This design was run with modified .lib files in place of the original ASAP7 PDK's. Gate delays, capacitances and power were changed (see the excerpt below), so these are not the results of the original ASAP7. The PDK's .lef, .gds and wire RC files are unchanged.

<file path="config.mk">
export PLATFORM = asap7
export DESIGN_NAME = param_register_bank
export DESIGN_NICKNAME = d
export VERILOG_FILES = /design/src/rtl/rf_pkg.sv /design/src/rtl/rf_read_port.sv /design/src/rtl/param_register_bank.sv
export SDC_FILE = /design/constraint.sdc
export NUM_CORES = 2
export LEC_CHECK = 0
export BUFFER_PORTS_ARGS = -buffer_cell BUFx2_ASAP7_75t_R
export CAP_MARGIN = 20
export CORE_MARGIN = 2.5
export CORE_UTILIZATION = 45
export CORNER = WC
export CTS_CLUSTER_SIZE = 28
export DETAILED_ROUTE_END_ITERATION = 12
export GPL_TIMING_DRIVEN = 0
export HOLD_SLACK_MARGIN = 15.0
export SLEW_MARGIN = 20
export SYNTH_ARGS = -nofsm -noshare
export SYNTH_HDL_FRONTEND = slang
export SYNTH_HIERARCHICAL = 1
export SYNTH_MINIMUM_KEEP_SIZE = 0
export SYNTH_SLANG_ARGS = --single-unit
export WC_NLDM_LIB_FILES = /design/modified/asap7sc7p5t_AO_RVT_SS_nldm_211120.lib /design/modified/asap7sc7p5t_INVBUF_RVT_SS_nldm_220122.lib /design/modified/asap7sc7p5t_OA_RVT_SS_nldm_211120.lib /design/modified/asap7sc7p5t_SIMPLE_RVT_SS_nldm_211120.lib /design/modified/asap7sc7p5t_SEQ_RVT_SS_nldm_220123.lib
</file>
<file path="constraint.sdc">
# times in ps, capacitances in fF
create_clock -name clk -period 750 [get_ports clk]
set_clock_uncertainty 15 [all_clocks]
set_input_delay 37.5 -clock clk [delete_from_list [all_inputs] [get_ports clk]]
set_output_delay 37.5 -clock clk [all_outputs]
set_load 2 [all_outputs]
</file>
<file path="src/rtl/rf_pkg.sv">
// Shared defaults for the general-purpose register file.
package rf_pkg;

    localparam int unsigned DATA_W_DEF  = 32;
    localparam int unsigned ADDR_W_DEF  = 4;
    localparam int unsigned OUT_W_DEF   = 16;
    localparam int unsigned OUT_IDX_DEF = 1;
    localparam int unsigned REG_ZERO    = 0;

endpackage

</file>
<file path="src/rtl/rf_read_port.sv">
// One read port: index decode, write-data bypass and busy (pending-write) check.
module rf_read_port
    import rf_pkg::*;
#(
    parameter int unsigned DATA_W  = DATA_W_DEF,
    parameter int unsigned ADDR_W  = ADDR_W_DEF,
    parameter int unsigned NREGS   = 2 ** ADDR_W,
    parameter int unsigned ZERO_R0 = 1,
    parameter int unsigned BYPASS  = 1
) (
    input  logic [ADDR_W-1:0]             src_i,
    input  logic                          wr_en_i,
    input  logic [ADDR_W-1:0]             dst_i,
    input  logic [DATA_W-1:0]             wdata_i,
    input  logic [NREGS-1:0][DATA_W-1:0]  regs_i,
    input  logic [NREGS-1:0]              busy_i,
    output logic [DATA_W-1:0]             data_o,
    output logic                          hit_o
);

    logic fwd;

    // A same-cycle write to the source both supplies the data and resolves the pending write.
    assign fwd = (BYPASS != 0) && wr_en_i && (dst_i == src_i);

    always_comb begin
        hit_o = busy_i[src_i] && !fwd;
        if ((ZERO_R0 != 0) && (src_i == ADDR_W'(REG_ZERO))) begin
            data_o = '0;
        end else if (fwd) begin
            data_o = wdata_i;
        end else begin
            data_o = regs_i[src_i];
        end
    end

endmodule

</file>
<file path="src/rtl/param_register_bank.sv">
// Register file: two registered read ports, one write port, busy scoreboard with read
// stall, optional hardwired-zero r0 and a mirrored output of one register.
module param_register_bank
    import rf_pkg::*;
#(
    parameter int unsigned DATA_W  = DATA_W_DEF,
    parameter int unsigned ADDR_W  = ADDR_W_DEF,
    parameter int unsigned OUT_W   = OUT_W_DEF,
    parameter int unsigned OUT_IDX = OUT_IDX_DEF,
    parameter int unsigned ZERO_R0 = 1,
    parameter int unsigned BYPASS  = 1
) (
    input  logic              clk,
    input  logic              reset,
    input  logic              rd_en,
    input  logic [ADDR_W-1:0] src1,
    input  logic [ADDR_W-1:0] src2,
    input  logic              wr_en,
    input  logic [ADDR_W-1:0] dst,
    input  logic [DATA_W-1:0] wdata,
    input  logic              rsv_en,
    input  logic [ADDR_W-1:0] rsv_dst,
    output logic [DATA_W-1:0] a,
    output logic [DATA_W-1:0] b,
    output logic              rd_valid,
    output logic              stall,
    output logic [OUT_W-1:0]  out
);

    localparam int unsigned NREGS = 2 ** ADDR_W;

    logic [NREGS-1:0][DATA_W-1:0] regs_q;
    logic [NREGS-1:0]             busy_q, busy_d;
    logic [DATA_W-1:0]            a_q, b_q;
    logic                         rd_valid_q;
    logic [OUT_W-1:0]             out_q;

    logic [DATA_W-1:0] data1, data2;
    logic              hit1, hit2;
    logic              wr_ok, rsv_ok, rd_ok;

    rf_read_port #(
        .DATA_W  (DATA_W),
        .ADDR_W  (ADDR_W),
        .NREGS   (NREGS),
        .ZERO_R0 (ZERO_R0),
        .BYPASS  (BYPASS)
    ) u_port_a (
        .src_i   (src1),
        .wr_en_i (wr_en),
        .dst_i   (dst),
        .wdata_i (wdata),
        .regs_i  (regs_q),
        .busy_i  (busy_q),
        .data_o  (data1),
        .hit_o   (hit1)
    );

    rf_read_port #(
        .DATA_W  (DATA_W),
        .ADDR_W  (ADDR_W),
        .NREGS   (NREGS),
        .ZERO_R0 (ZERO_R0),
        .BYPASS  (BYPASS)
    ) u_port_b (
        .src_i   (src2),
        .wr_en_i (wr_en),
        .dst_i   (dst),
        .wdata_i (wdata),
        .regs_i  (regs_q),
        .busy_i  (busy_q),
        .data_o  (data2),
        .hit_o   (hit2)
    );

    assign wr_ok  = wr_en && !((ZERO_R0 != 0) && (dst == ADDR_W'(REG_ZERO)));
    assign rsv_ok = rsv_en && !((ZERO_R0 != 0) && (rsv_dst == ADDR_W'(REG_ZERO)));
    assign stall  = rd_en && (hit1 || hit2);
    assign rd_ok  = rd_en && !stall;

    // Reservation is applied after the write clear so a new reservation wins.
    always_comb begin
        busy_d = busy_q;
        if (wr_en) begin
            busy_d[dst] = 1'b0;
        end
        if (rsv_ok) begin
            busy_d[rsv_dst] = 1'b1;
        end
    end

    always_ff @(posedge clk) begin
        if (reset) begin
            regs_q     <= '0;
            busy_q     <= '0;
            a_q        <= '0;
            b_q        <= '0;
            rd_valid_q <= 1'b0;
            out_q      <= '0;
        end else begin
            busy_q     <= busy_d;
            rd_valid_q <= rd_ok;
            if (wr_ok) begin
                regs_q[dst] <= wdata;
                if (dst == ADDR_W'(OUT_IDX)) begin
                    out_q <= wdata[OUT_W-1:0];
                end
            end
            if (rd_ok) begin
                a_q <= data1;
                b_q <= data2;
            end
        end
    end

    assign a        = a_q;
    assign b        = b_q;
    assign rd_valid = rd_valid_q;
    assign out      = out_q;

endmodule

</file>
<file path="asap7_excerpts/config.mk">
# Some lines of asap7/config.mk
# A value set with ?= is a default, which the design's own settings replace.
export DONT_USE_CELLS          = *x1p*_ASAP7* *xp*_ASAP7*
export DONT_USE_CELLS          += SDF* ICG*
export IO_PLACER_H             ?= M4
export IO_PLACER_V             ?= M5
export MIN_ROUTING_LAYER       ?= M2
export MIN_CLK_ROUTING_LAYER   ?= M4
export MAX_ROUTING_LAYER       ?= M7
</file>
<file path="asap7_excerpts/tech.lef">
# Some lines of asap7/lef/asap7_tech_1x_201209.lef
LAYER M1
  TYPE ROUTING ;
  DIRECTION VERTICAL ;
  PITCH 0.036 ;
  WIDTH 0.018 ;
END M1
LAYER M2
  TYPE ROUTING ;
  DIRECTION HORIZONTAL ;
  WIDTH 0.018 ;
  PITCH 0.045 0.036 ;
END M2
LAYER M3
  TYPE ROUTING ;
  DIRECTION VERTICAL ;
  PITCH 0.036 ;
  WIDTH 0.018 ;
END M3
LAYER M4
  TYPE ROUTING ;
  DIRECTION HORIZONTAL ;
  PITCH 0.048 ;
  WIDTH 0.024 ;
END M4
LAYER M5
  TYPE ROUTING ;
  DIRECTION VERTICAL ;
  PITCH 0.048 ;
  WIDTH 0.024 ;
END M5
LAYER M6
  TYPE ROUTING ;
  DIRECTION HORIZONTAL ;
  PITCH 0.064 ;
  WIDTH 0.032 ;
END M6
LAYER M7
  TYPE ROUTING ;
  DIRECTION VERTICAL ;
  PITCH 0.064 ;
  WIDTH 0.032 ;
  TYPE ROUTING ;
  DIRECTION VERTICAL ;
END M7
# Some lines of asap7/lef/asap7sc7p5t_28_R_1x_220121a.lef
SITE asap7sc7p5t
  CLASS CORE ;
  SIZE 0.054 BY 0.270 ;
END asap7sc7p5t
</file>
<file path="asap7_excerpts/setRC.tcl">
# Some lines of asap7/setRC.tcl
# Resistance in kohm and capacitance in fF, per um of wire. Final timing uses extracted values instead.
set_layer_rc -layer M2 -resistance 4.62311E-02 -capacitance 1.84542E-01
set_layer_rc -layer M3 -resistance 3.63251E-02 -capacitance 1.53955E-01
set_layer_rc -layer M4 -resistance 2.03083E-02 -capacitance 1.89434E-01
set_layer_rc -layer M5 -resistance 1.93005E-02 -capacitance 1.71593E-01
set_layer_rc -layer M6 -resistance 1.18619E-02 -capacitance 1.76146E-01
set_layer_rc -layer M7 -resistance 1.25311E-02 -capacitance 1.47030E-01
set_wire_rc -signal -resistance 3.23151E-02 -capacitance 1.73323E-01
set_wire_rc -clock -resistance 5.13971E-02 -capacitance 1.44549E-01
</file>
<file path="asap7_excerpts/modified/cells.lib">
/* modified .lib: these are not the original PDK's values */
/* Excerpt of the modified library that the flow read. Cells: for some kinds of gate, the type with
   the most instances after synthesis. It also covers part of the worst setup path after layout.
   Some of that path's arcs have their delay table, with only the index points near the path's slews
   and loads. Further tables are examples, with their first few index points only. Units and nominal
   conditions, the same in each file, are given once. Other cells, attributes and tables are
   omitted. */
/* /design/modified/asap7sc7p5t_AO_RVT_SS_nldm_211120.lib (modified) */
library (asap7sc7p5t_AO_RVT_SS_nldm_211120) {
  delay_model : table_lookup;
  capacitive_load_unit (1,ff);
  leakage_power_unit : "1pW";
  time_unit : "1ps";
  voltage_unit : "1V";
  nom_voltage : 0.63;
  lu_table_template (delay_template_7x7_x1) {
    variable_1 : input_net_transition;
    variable_2 : total_output_net_capacitance;
  }
  cell (AO21x1_ASAP7_75t_R) {
    area : 0.08748;
    leakage_power () {
      value : 3685.77;
    }
    pin (Y) {
      direction : output;
      function : "(A1 * A2) + (B)";
      max_capacitance : 46.08;
      timing () {
        related_pin : "A1";
        timing_sense : positive_unate;
        timing_type : combinational;
        cell_rise (delay_template_7x7_x1) {
          index_1 ("5, 10, 20");
          index_2 ("0.72, 1.44");
          values ( \
            "15.4542, 18.7427", \
            "16.245, 19.5355", \
            "17.7746, 21.0436" \
          );
        }
      }
    }
    pin (A1) {
      direction : input;
      capacitance : 0.509361;
    }
    pin (A2) {
      direction : input;
      capacitance : 0.522969;
    }
    pin (B) {
      direction : input;
      capacitance : 0.52385;
    }
  }
}
/* /design/modified/asap7sc7p5t_INVBUF_RVT_SS_nldm_220122.lib (modified) */
library (asap7sc7p5t_INVBUF_RVT_SS_nldm_211120) {
  lu_table_template (delay_template_7x7_x1) {
    variable_1 : input_net_transition;
    variable_2 : total_output_net_capacitance;
  }
  cell (BUFx2_ASAP7_75t_R) {
    area : 0.0729;
    leakage_power () {
      value : 3639.79;
    }
    pin (Y) {
      direction : output;
      function : "A";
      max_capacitance : 92.16;
      timing () {
        related_pin : "A";
        timing_sense : positive_unate;
        timing_type : combinational;
        cell_fall (delay_template_7x7_x1) {
          index_1 ("40, 80, 160");
          index_2 ("5.76, 11.52");
          values ( \
            "42.5366, 54.1614", \
            "52.0203, 63.8308", \
            "64.5504, 76.665" \
          );
        }
      }
    }
    pin (A) {
      direction : input;
      capacitance : 0.501435;
    }
  }
  cell (INVx1_ASAP7_75t_R) {
    area : 0.04374;
    leakage_power () {
      value : 1859.83;
    }
    pin (Y) {
      direction : output;
      function : "!A";
      max_capacitance : 46.08;
    }
    pin (A) {
      direction : input;
      capacitance : 0.520889;
    }
  }
  cell (INVx2_ASAP7_75t_R) {
    area : 0.05832;
    pin (Y) {
      direction : output;
      function : "!A";
      max_capacitance : 92.16;
      timing () {
        related_pin : "A";
        timing_sense : negative_unate;
        timing_type : combinational;
        cell_fall (delay_template_7x7_x1) {
          index_1 ("20, 40, 80, 160");
          index_2 ("2.88, 5.76, 11.52");
          values ( \
            "12.429, 17.6203, 27.9221", \
            "16.8961, 23.3175, 33.6915", \
            "23.1109, 32.0468, 45.0231", \
            "31.2931, 43.8562, 62.2697" \
          );
        }
      }
    }
    pin (A) {
      direction : input;
      capacitance : 0.998424;
    }
  }
}
/* /design/modified/asap7sc7p5t_OA_RVT_SS_nldm_211120.lib (modified) */
library (asap7sc7p5t_OA_RVT_SS_nldm_211120) {
  lu_table_template (delay_template_7x7_x1) {
    variable_1 : input_net_transition;
    variable_2 : total_output_net_capacitance;
  }
  power_lut_template (power_template_7x7_x1) {
    variable_1 : input_transition_time;
    variable_2 : total_output_net_capacitance;
  }
  cell (OA211x2_ASAP7_75t_R) {
    area : 0.11664;
    pin (Y) {
      direction : output;
      function : "(A1 * B * C) + (A2 * B * C)";
      max_capacitance : 92.16;
      timing () {
        related_pin : "A2";
        timing_sense : positive_unate;
        timing_type : combinational;
        cell_rise (delay_template_7x7_x1) {
          index_1 ("10, 20, 40");
          index_2 ("1.44, 2.88");
          values ( \
            "29.7517, 34.7402", \
            "31.9866, 36.9721", \
            "36.8238, 41.796" \
          );
        }
      }
    }
    pin (A1) {
      direction : input;
      capacitance : 0.50682;
    }
    pin (A2) {
      direction : input;
      capacitance : 0.539171;
    }
    pin (B) {
      direction : input;
      capacitance : 0.408735;
    }
    pin (C) {
      direction : input;
      capacitance : 0.420175;
    }
  }
  cell (OAI21x1_ASAP7_75t_R) {
    area : 0.11664;
    leakage_power () {
      value : 5097.59;
    }
    pin (Y) {
      direction : output;
      function : "(!A1 * !A2) + (!B)";
      max_capacitance : 46.08;
      internal_power () {
        related_pin : "B";
        when : "(!A1 * A2)";
        rise_power (power_template_7x7_x1) {
          index_1 ("5, 10, 20");
          index_2 ("0.72, 1.44, 2.88");
          values ( \
            "0.367041, 0.371634, 0.375663", \
            "0.360517, 0.3651, 0.371597", \
            "0.351719, 0.357892, 0.362222" \
          );
        }
      }
    }
    pin (A1) {
      direction : input;
      capacitance : 1.15163;
    }
    pin (A2) {
      direction : input;
      capacitance : 0.979291;
    }
    pin (B) {
      direction : input;
      capacitance : 1.30767;
    }
  }
}
/* /design/modified/asap7sc7p5t_SIMPLE_RVT_SS_nldm_211120.lib (modified) */
library (asap7sc7p5t_SIMPLE_RVT_SS_nldm_211120) {
  lu_table_template (delay_template_7x7_x1) {
    variable_1 : input_net_transition;
    variable_2 : total_output_net_capacitance;
  }
  power_lut_template (power_template_7x7_x1) {
    variable_1 : input_transition_time;
    variable_2 : total_output_net_capacitance;
  }
  cell (AND2x2_ASAP7_75t_R) {
    area : 0.08748;
    leakage_power () {
      value : 3048.92;
    }
    pin (Y) {
      direction : output;
      function : "(A * B)";
      max_capacitance : 92.16;
      timing () {
        related_pin : "A";
        timing_sense : positive_unate;
        timing_type : combinational;
        cell_rise (delay_template_7x7_x1) {
          index_1 ("5, 10");
          index_2 ("1.44, 2.88");
          values ( \
            "28.6149, 34.3525", \
            "30.0569, 35.7917" \
          );
        }
      }
    }
    pin (A) {
      direction : input;
      capacitance : 0.353522;
    }
    pin (B) {
      direction : input;
      capacitance : 0.387407;
    }
  }
  cell (NAND2x1_ASAP7_75t_R) {
    area : 0.08748;
    leakage_power () {
      value : 1376.87;
    }
    pin (Y) {
      direction : output;
      function : "(!A) + (!B)";
      max_capacitance : 46.08;
      timing () {
        related_pin : "B";
        timing_sense : negative_unate;
        timing_type : combinational;
        cell_fall (delay_template_7x7_x1) {
          index_1 ("80, 160, 320");
          index_2 ("0.72, 1.44");
          values ( \
            "18.9485, 24.7539", \
            "23.8332, 31.9467", \
            "29.106, 40.1674" \
          );
        }
      }
    }
    pin (A) {
      direction : input;
      capacitance : 0.850907;
    }
    pin (B) {
      direction : input;
      capacitance : 0.850488;
    }
  }
  cell (NOR2x2_ASAP7_75t_R) {
    area : 0.1458;
    leakage_power () {
      value : 3760.03;
    }
    pin (Y) {
      direction : output;
      function : "(!A * !B)";
      max_capacitance : 92.16;
      timing () {
        related_pin : "A";
        timing_sense : negative_unate;
        timing_type : combinational;
        cell_rise (delay_template_7x7_x1) {
          index_1 ("5, 10, 20");
          index_2 ("1.44, 2.88, 5.76");
          values ( \
            "13.1219, 17.5611, 26.3262", \
            "14.6473, 19.1174, 27.9153", \
            "17.282, 21.7809, 30.6121" \
          );
        }
      }
    }
    pin (A) {
      direction : input;
      capacitance : 1.66532;
    }
    pin (B) {
      direction : input;
      capacitance : 1.77304;
    }
  }
  cell (OR3x1_ASAP7_75t_R) {
    area : 0.08748;
    leakage_power () {
      value : 2355.41;
    }
    pin (Y) {
      direction : output;
      function : "(A) + (B) + (C)";
      max_capacitance : 46.08;
      timing () {
        related_pin : "B";
        timing_sense : positive_unate;
        timing_type : combinational;
        cell_rise (delay_template_7x7_x1) {
          index_1 ("5, 10, 20");
          index_2 ("1.44, 2.88");
          values ( \
            "18.6044, 25.6646", \
            "19.9797, 27.0463", \
            "22.5861, 29.6591" \
          );
        }
      }
      internal_power () {
        related_pin : "C";
        rise_power (power_template_7x7_x1) {
          index_1 ("5, 10, 20");
          index_2 ("0.72, 1.44, 2.88");
          values ( \
            "0.110247, 0.114201, 0.117321", \
            "0.108044, 0.111999, 0.115328", \
            "0.102639, 0.105969, 0.109479" \
          );
        }
      }
    }
    pin (A) {
      direction : input;
      capacitance : 0.466802;
    }
    pin (B) {
      direction : input;
      capacitance : 0.434268;
    }
    pin (C) {
      direction : input;
      capacitance : 0.43471;
    }
  }
  cell (TIELOx1_ASAP7_75t_R) {
    area : 0.04374;
    leakage_power () {
      value : 2.52047;
    }
    pin (L) {
      direction : output;
      function : "0";
    }
  }
  cell (XOR2x2_ASAP7_75t_R) {
    area : 0.16038;
    leakage_power () {
      value : 4673.97;
    }
    pin (Y) {
      direction : output;
      function : "(A * !B) + (!A * B)";
      max_capacitance : 92.16;
      timing () {
        related_pin : "A";
        timing_sense : positive_unate;
        timing_type : combinational;
        when : "!B";
        cell_rise (delay_template_7x7_x1) {
          index_1 ("5, 10, 20");
          index_2 ("1.44, 2.88");
          values ( \
            "22.3537, 26.4854", \
            "23.3393, 27.4622", \
            "25.0373, 29.16" \
          );
        }
      }
    }
    pin (A) {
      direction : input;
      capacitance : 0.745584;
    }
    pin (B) {
      direction : input;
      capacitance : 0.793017;
    }
  }
}
/* /design/modified/asap7sc7p5t_SEQ_RVT_SS_nldm_220123.lib (modified) */
library (asap7sc7p5t_SEQ_RVT_SS_nldm_220123) {
  lu_table_template (delay_template_7x7) {
    variable_1 : input_net_transition;
    variable_2 : total_output_net_capacitance;
  }
  power_lut_template (passive_power_template_7x1) {
    variable_1 : input_transition_time;
  }
  cell (DFFHQNx1_ASAP7_75t_R) {
    area : 0.2916;
    leakage_power () {
      value : 4092.71;
    }
    pin (QN) {
      direction : output;
      function : "IQN";
      max_capacitance : 46.08;
      timing () {
        related_pin : "CLK";
        timing_sense : non_unate;
        timing_type : rising_edge;
        cell_rise (delay_template_7x7) {
          index_1 ("5, 10");
          index_2 ("0.72, 1.44");
          values ( \
            "42.714, 47.4515", \
            "43.8343, 48.5686" \
          );
        }
      }
    }
    pin (CLK) {
      direction : input;
      capacitance : 0.5181;
      internal_power () {
        when : "(!D * !QN)";
        fall_power (passive_power_template_7x1) {
          index_1 ("5, 10");
          values ( \
            "0.7627, 0.759146" \
          );
        }
      }
    }
    pin (D) {
      direction : input;
      capacitance : 0.608682;
    }
    ff (IQN,IQNN) {
      clocked_on : "CLK";
      next_state : "!D";
    }
  }
}
</file>
The following results are with the modified .lib, not the original.
==> Use of the excerpt's cells after synthesis <==
{ "synth_cells_by_type": {"columns": ["cell_type", "n", "total_area_um2"], "rows": [
  ["INVx1", 915, 40.022],
  ["DFFHQNx1", 561, 163.588],
  ["OAI21x1", 512, 59.720],
  ["OR3x1", 506, 44.265],
  ["OA211x2", 497, 57.970],
  ["NAND2x1", 460, 40.241],
  ["BUFx2", 287, 20.922],
  ["AO21x1", 222, 19.421],
  ["AND2x2", 158, 13.822],
  ["XOR2x2", 8, 1.283],
  ["NOR2x2", 3, 0.437],
  ["INVx2", 3, 0.175],
  ["TIELOx1", 1, 0.044],
  ["types not in the excerpt (24)", 543, 67.155],
  ["all cells", 4676, 529.064]
]} }

==> Worst setup path after layout, arc by arc <==
Extracted parasitics: loads include the wires, and delays are computed at the effective capacitance, not at the whole load.
{ "layout_launch": {"kind": "input-to-reg", "input_arrival_ps": 37.5} }
{ "layout_arcs": {"columns": ["cell_type", "arc", "edge_in_out", "wire_delay_in_ps", "input_slew_ps", "load_cap_fF", "arc_delay_ps"], "rows": [
  ["BUFx2", "A -> Y", "rise -> rise", 0.1, 0.2, 11.07, 39.5],
  ["INVx2", "A -> Y", "rise -> fall", 10.0, 79.9, 4.27, 27.1],
  ["BUFx3", "A -> Y", "fall -> fall", 0.8, 31.8, 12.96, 43.0],
  ["BUFx2", "A -> Y", "fall -> fall", 5.5, 46.9, 9.90, 50.0],
  ["OA211x2", "C -> Y", "fall -> fall", 4.8, 52.4, 0.63, 53.0],
  ["OR3x1", "B -> Y", "fall -> fall", 0.0, 15.6, 1.29, 36.7],
  ["NAND2x1", "A -> Y", "fall -> rise", 0.2, 18.5, 0.81, 17.1],
  ["OA211x2", "A2 -> Y", "rise -> rise", 0.1, 19.1, 1.14, 30.7],
  ["OR3x1", "B -> Y", "rise -> rise", 0.1, 15.8, 2.19, 25.0],
  ["BUFx2", "A -> Y", "rise -> rise", 0.3, 27.9, 10.14, 49.2],
  ["BUFx2", "A -> Y", "rise -> rise", 0.7, 65.9, 15.09, 69.2],
  ["NAND2x1", "B -> Y", "rise -> fall", 7.6, 99.7, 0.50, 18.2],
  ["OA211x2", "B -> Y", "fall -> fall", 0.0, 22.1, 0.84, 42.9]
]} }
{ "layout_path_end": {"t_arrival_ps": 569.4, "required_ps": 836.8, "setup_slack_ps": 267.4} }

The following results are with the modified .lib, not the original.
==> metrics <==
Setup crit end kind=flip-flop; worst ir drop on vdd=1550 uV; dominant cells by area after synthesis=DFFHQNx1 31%, OAI21x1 11%, OA211x2 11%, OR3x1 8.4%, NAND2x1 7.6%; largest fanout on the critical path=10; number of port buffers=129; later-pin clock latency in the skew report=113 ps; Post-DRT Antenna Nets=0; pins over their slew limit=0; worst setup path class=in2reg; routed vias/inst=8.14; proportion of layout cells with a drive suffix above 1=0.326; post-synthesis instance area=529 sq um; core area=0.00116 sq mm; CP Data Required Time=837 ps; Syn Inst Count=4676; distinct cell type count of the synthesized netlist=37; antenna diode count=0; startpoint type of the worst setup path=input pin; RSZ-0062 raised after global routing=no; total routed wirelength=18000 microns; DIE WIDTH=39.3 microns; final core occ=0.495; setup violation total in the final timing report=0; Die Area=0.00154 sq mm; f_max=2070 MHz; Final Worst Setup Slack=267 ps; Worst slew margin=0.637; class of the tightest hold or removal check=in2reg; worst endpoint data arrival time=569 ps; hold buffer count at CTS=135; P&R area growth vs syn=8.94%; largest net degree at the start of global routing=22; global-route wire length before repair=24600 microns; htree depth=2; detailed-route DRC error count=0; length of the first detailed-routing pass in iterations=5; most common flop cell mapped by yosys=DFFHQNx1; top cell type's share of synthesized area=0.309; Setup Fix Bufs, Post-CTS=0; drt first-iter violations=1074; wire length per cell=3.33 microns; cell with the most instances after synthesis=INVx1; sink count of the clock tree=561; worst setup slack after placement=166 ps; Yosys warning total=34; total number of vias=43800; Synth top cells by count=915 x INVx1, 561 x DFFHQNx1, 512 x OAI21x1, 506 x OR3x1, 497 x OA211x2; Slew @ Worst Pin=116 ps; Syn Area/Cell=0.113 sq um; Post-layout nets=5096; Initial Util=0.454; overall routing resource usage=0.135; height of the die=39.3 microns; final hold violation count=0; Pwr Density=3880 mW/mm^2; CTS clk-pin slew, worst paths=21 ps; Synth async-reset ratio=0; setup tns final=0 ps; Post-DP HPWL=14400 microns; Synth Register Bits=561; via count of the first global-routing pass=36700; max-cap check violation count=0; number of buffers created by CTS=38; clock period minus worst slack=483 ps; GR Overflow Total=0; top-level port count=135; cell taking the most area after synthesis=DFFHQNx1; CTS tree=built; root buffer cell=BUFx8; fraction of the yosys area taken by sequential cells=0.309; floorplan row count=126; PostCTS Resize Cnt=0; buffers from clock root to sink, at most=3; Placer Congestion=0.660; result of the run=finished, final reports clean; share of the cycle needed by the critical path after routing=0.644; leakage=16200 nW
[sequential cells by signal, summed over array words and instances, names as in the netlist]
signal	flops
regs_q	480
a	32
b	32
busy_q	16
rd_valid	1
[metrics by stage]
stage / instances / area, sq um / power [mW] / hold WS, ps
finish: 5389 / 576 / 2.24 / 24.2
detailed placement: 5184 / 550 / 1.62 / 42.0
CTS: 5389 / 576 / 2.24 / 15.1
global placement: 5184 / 550 / 1.62 / 41.2
global route: 5389 / 576 / 2.27 / 15.8
floorplan: 4739 / 532 / 1.54 / 38.9
[worst paths after layout]
kind	startpoint	end	slack, ps	cells past startpoint
setup / recovery	src2[1]	a[19]	267	13
hold / removal	wdata[29]	b[29]	24	5
setup reg to reg	busy_q[7]	a[19]	304	11
hold reg to reg	busy_q[0]	busy_q[0]	42	2
[area by class of cell]
type / instances / area (sq um)
Fill cell: 6536 / 588
Multi-Input combinational cell: 2719 / 280
Sequential cell: 561 / 164
Buffer: 476 / 45.1
Inverter: 919 / 40.3
Timing Repair Buffer: 264 / 19.2
Clock buffer: 46 / 13.7
Tap cell: 316 / 9.21
Tie cell: 64 / 2.80
Clock inverter: 24 / 2.33
[cell usage in the layout, fill, tap and decap left out, types with 5 or more instances in the layout]
cell type / n
BUFx4f: 29
XOR2x2: 8
AND3x1: 9
BUFx6f: 34
AND4x1: 34
AND5x2: 8
OA21x2: 65
NAND2x1: 460
INVx2: 12
OAI21x1: 512
OR5x1: 7
NAND2x2: 10
AOI21x1: 35
AO32x1: 15
BUFx2: 551
AOI22x1: 63
BUFx16f: 36
INVx3: 9
AND2x2: 158
BUFx3: 96
AO21x1: 222
BUFx8: 5
TIELOx1: 64
BUFx12f: 32
INVx1: 918
OR3x1: 506
OA211x2: 497
OR2x2: 36
OA33x2: 34
OR4x1: 5
OR3x2: 20
DFFHQNx1: 561
[routing by layer]
layer	track usage	vias to the layer above	wire (microns)
M1	-	16100	-
M4	0.0472	293	2480
M6	0	4	0
M5	0.0209	6	467
M3	0.265	3133	8220
M7	0	-	5
M2	0.321	24300	6780
[where the power goes]
part | switching, mW | leakage [nW] | internal, mW
Combinational | 0.181 | 13700 | 0.165
Sequential | 0.00967 | 1860 | 1.23
Clock | 0.295 | 643 | 0.342
Total | 0.486 | 16200 | 1.73
[critical path, cell delays in order]
cell,delay [ps]
BUFx2,39
INVx2,27
BUFx3,43
BUFx2,50
OA211x2,53
OR3x1,37
NAND2x1,17
OA211x2,31
OR3x1,25
BUFx2,49
BUFx2,69
NAND2x1,18
OA211x2,43
[cell families (layout without fill, tap and decap cells)]
group	count (synthesis)	in the layout	synth area share
DFF	561	561	0.309
xor gates and xnor gates	8	8	0.00243
buffers and inverters	1395	1729	0.161
AOI/OAI and AO/OA	1443	1443	0.309
and+or+nand+nor	1268	1268	0.217
other	1	64	0.0000827
Power figures use the tool's default switching activity.
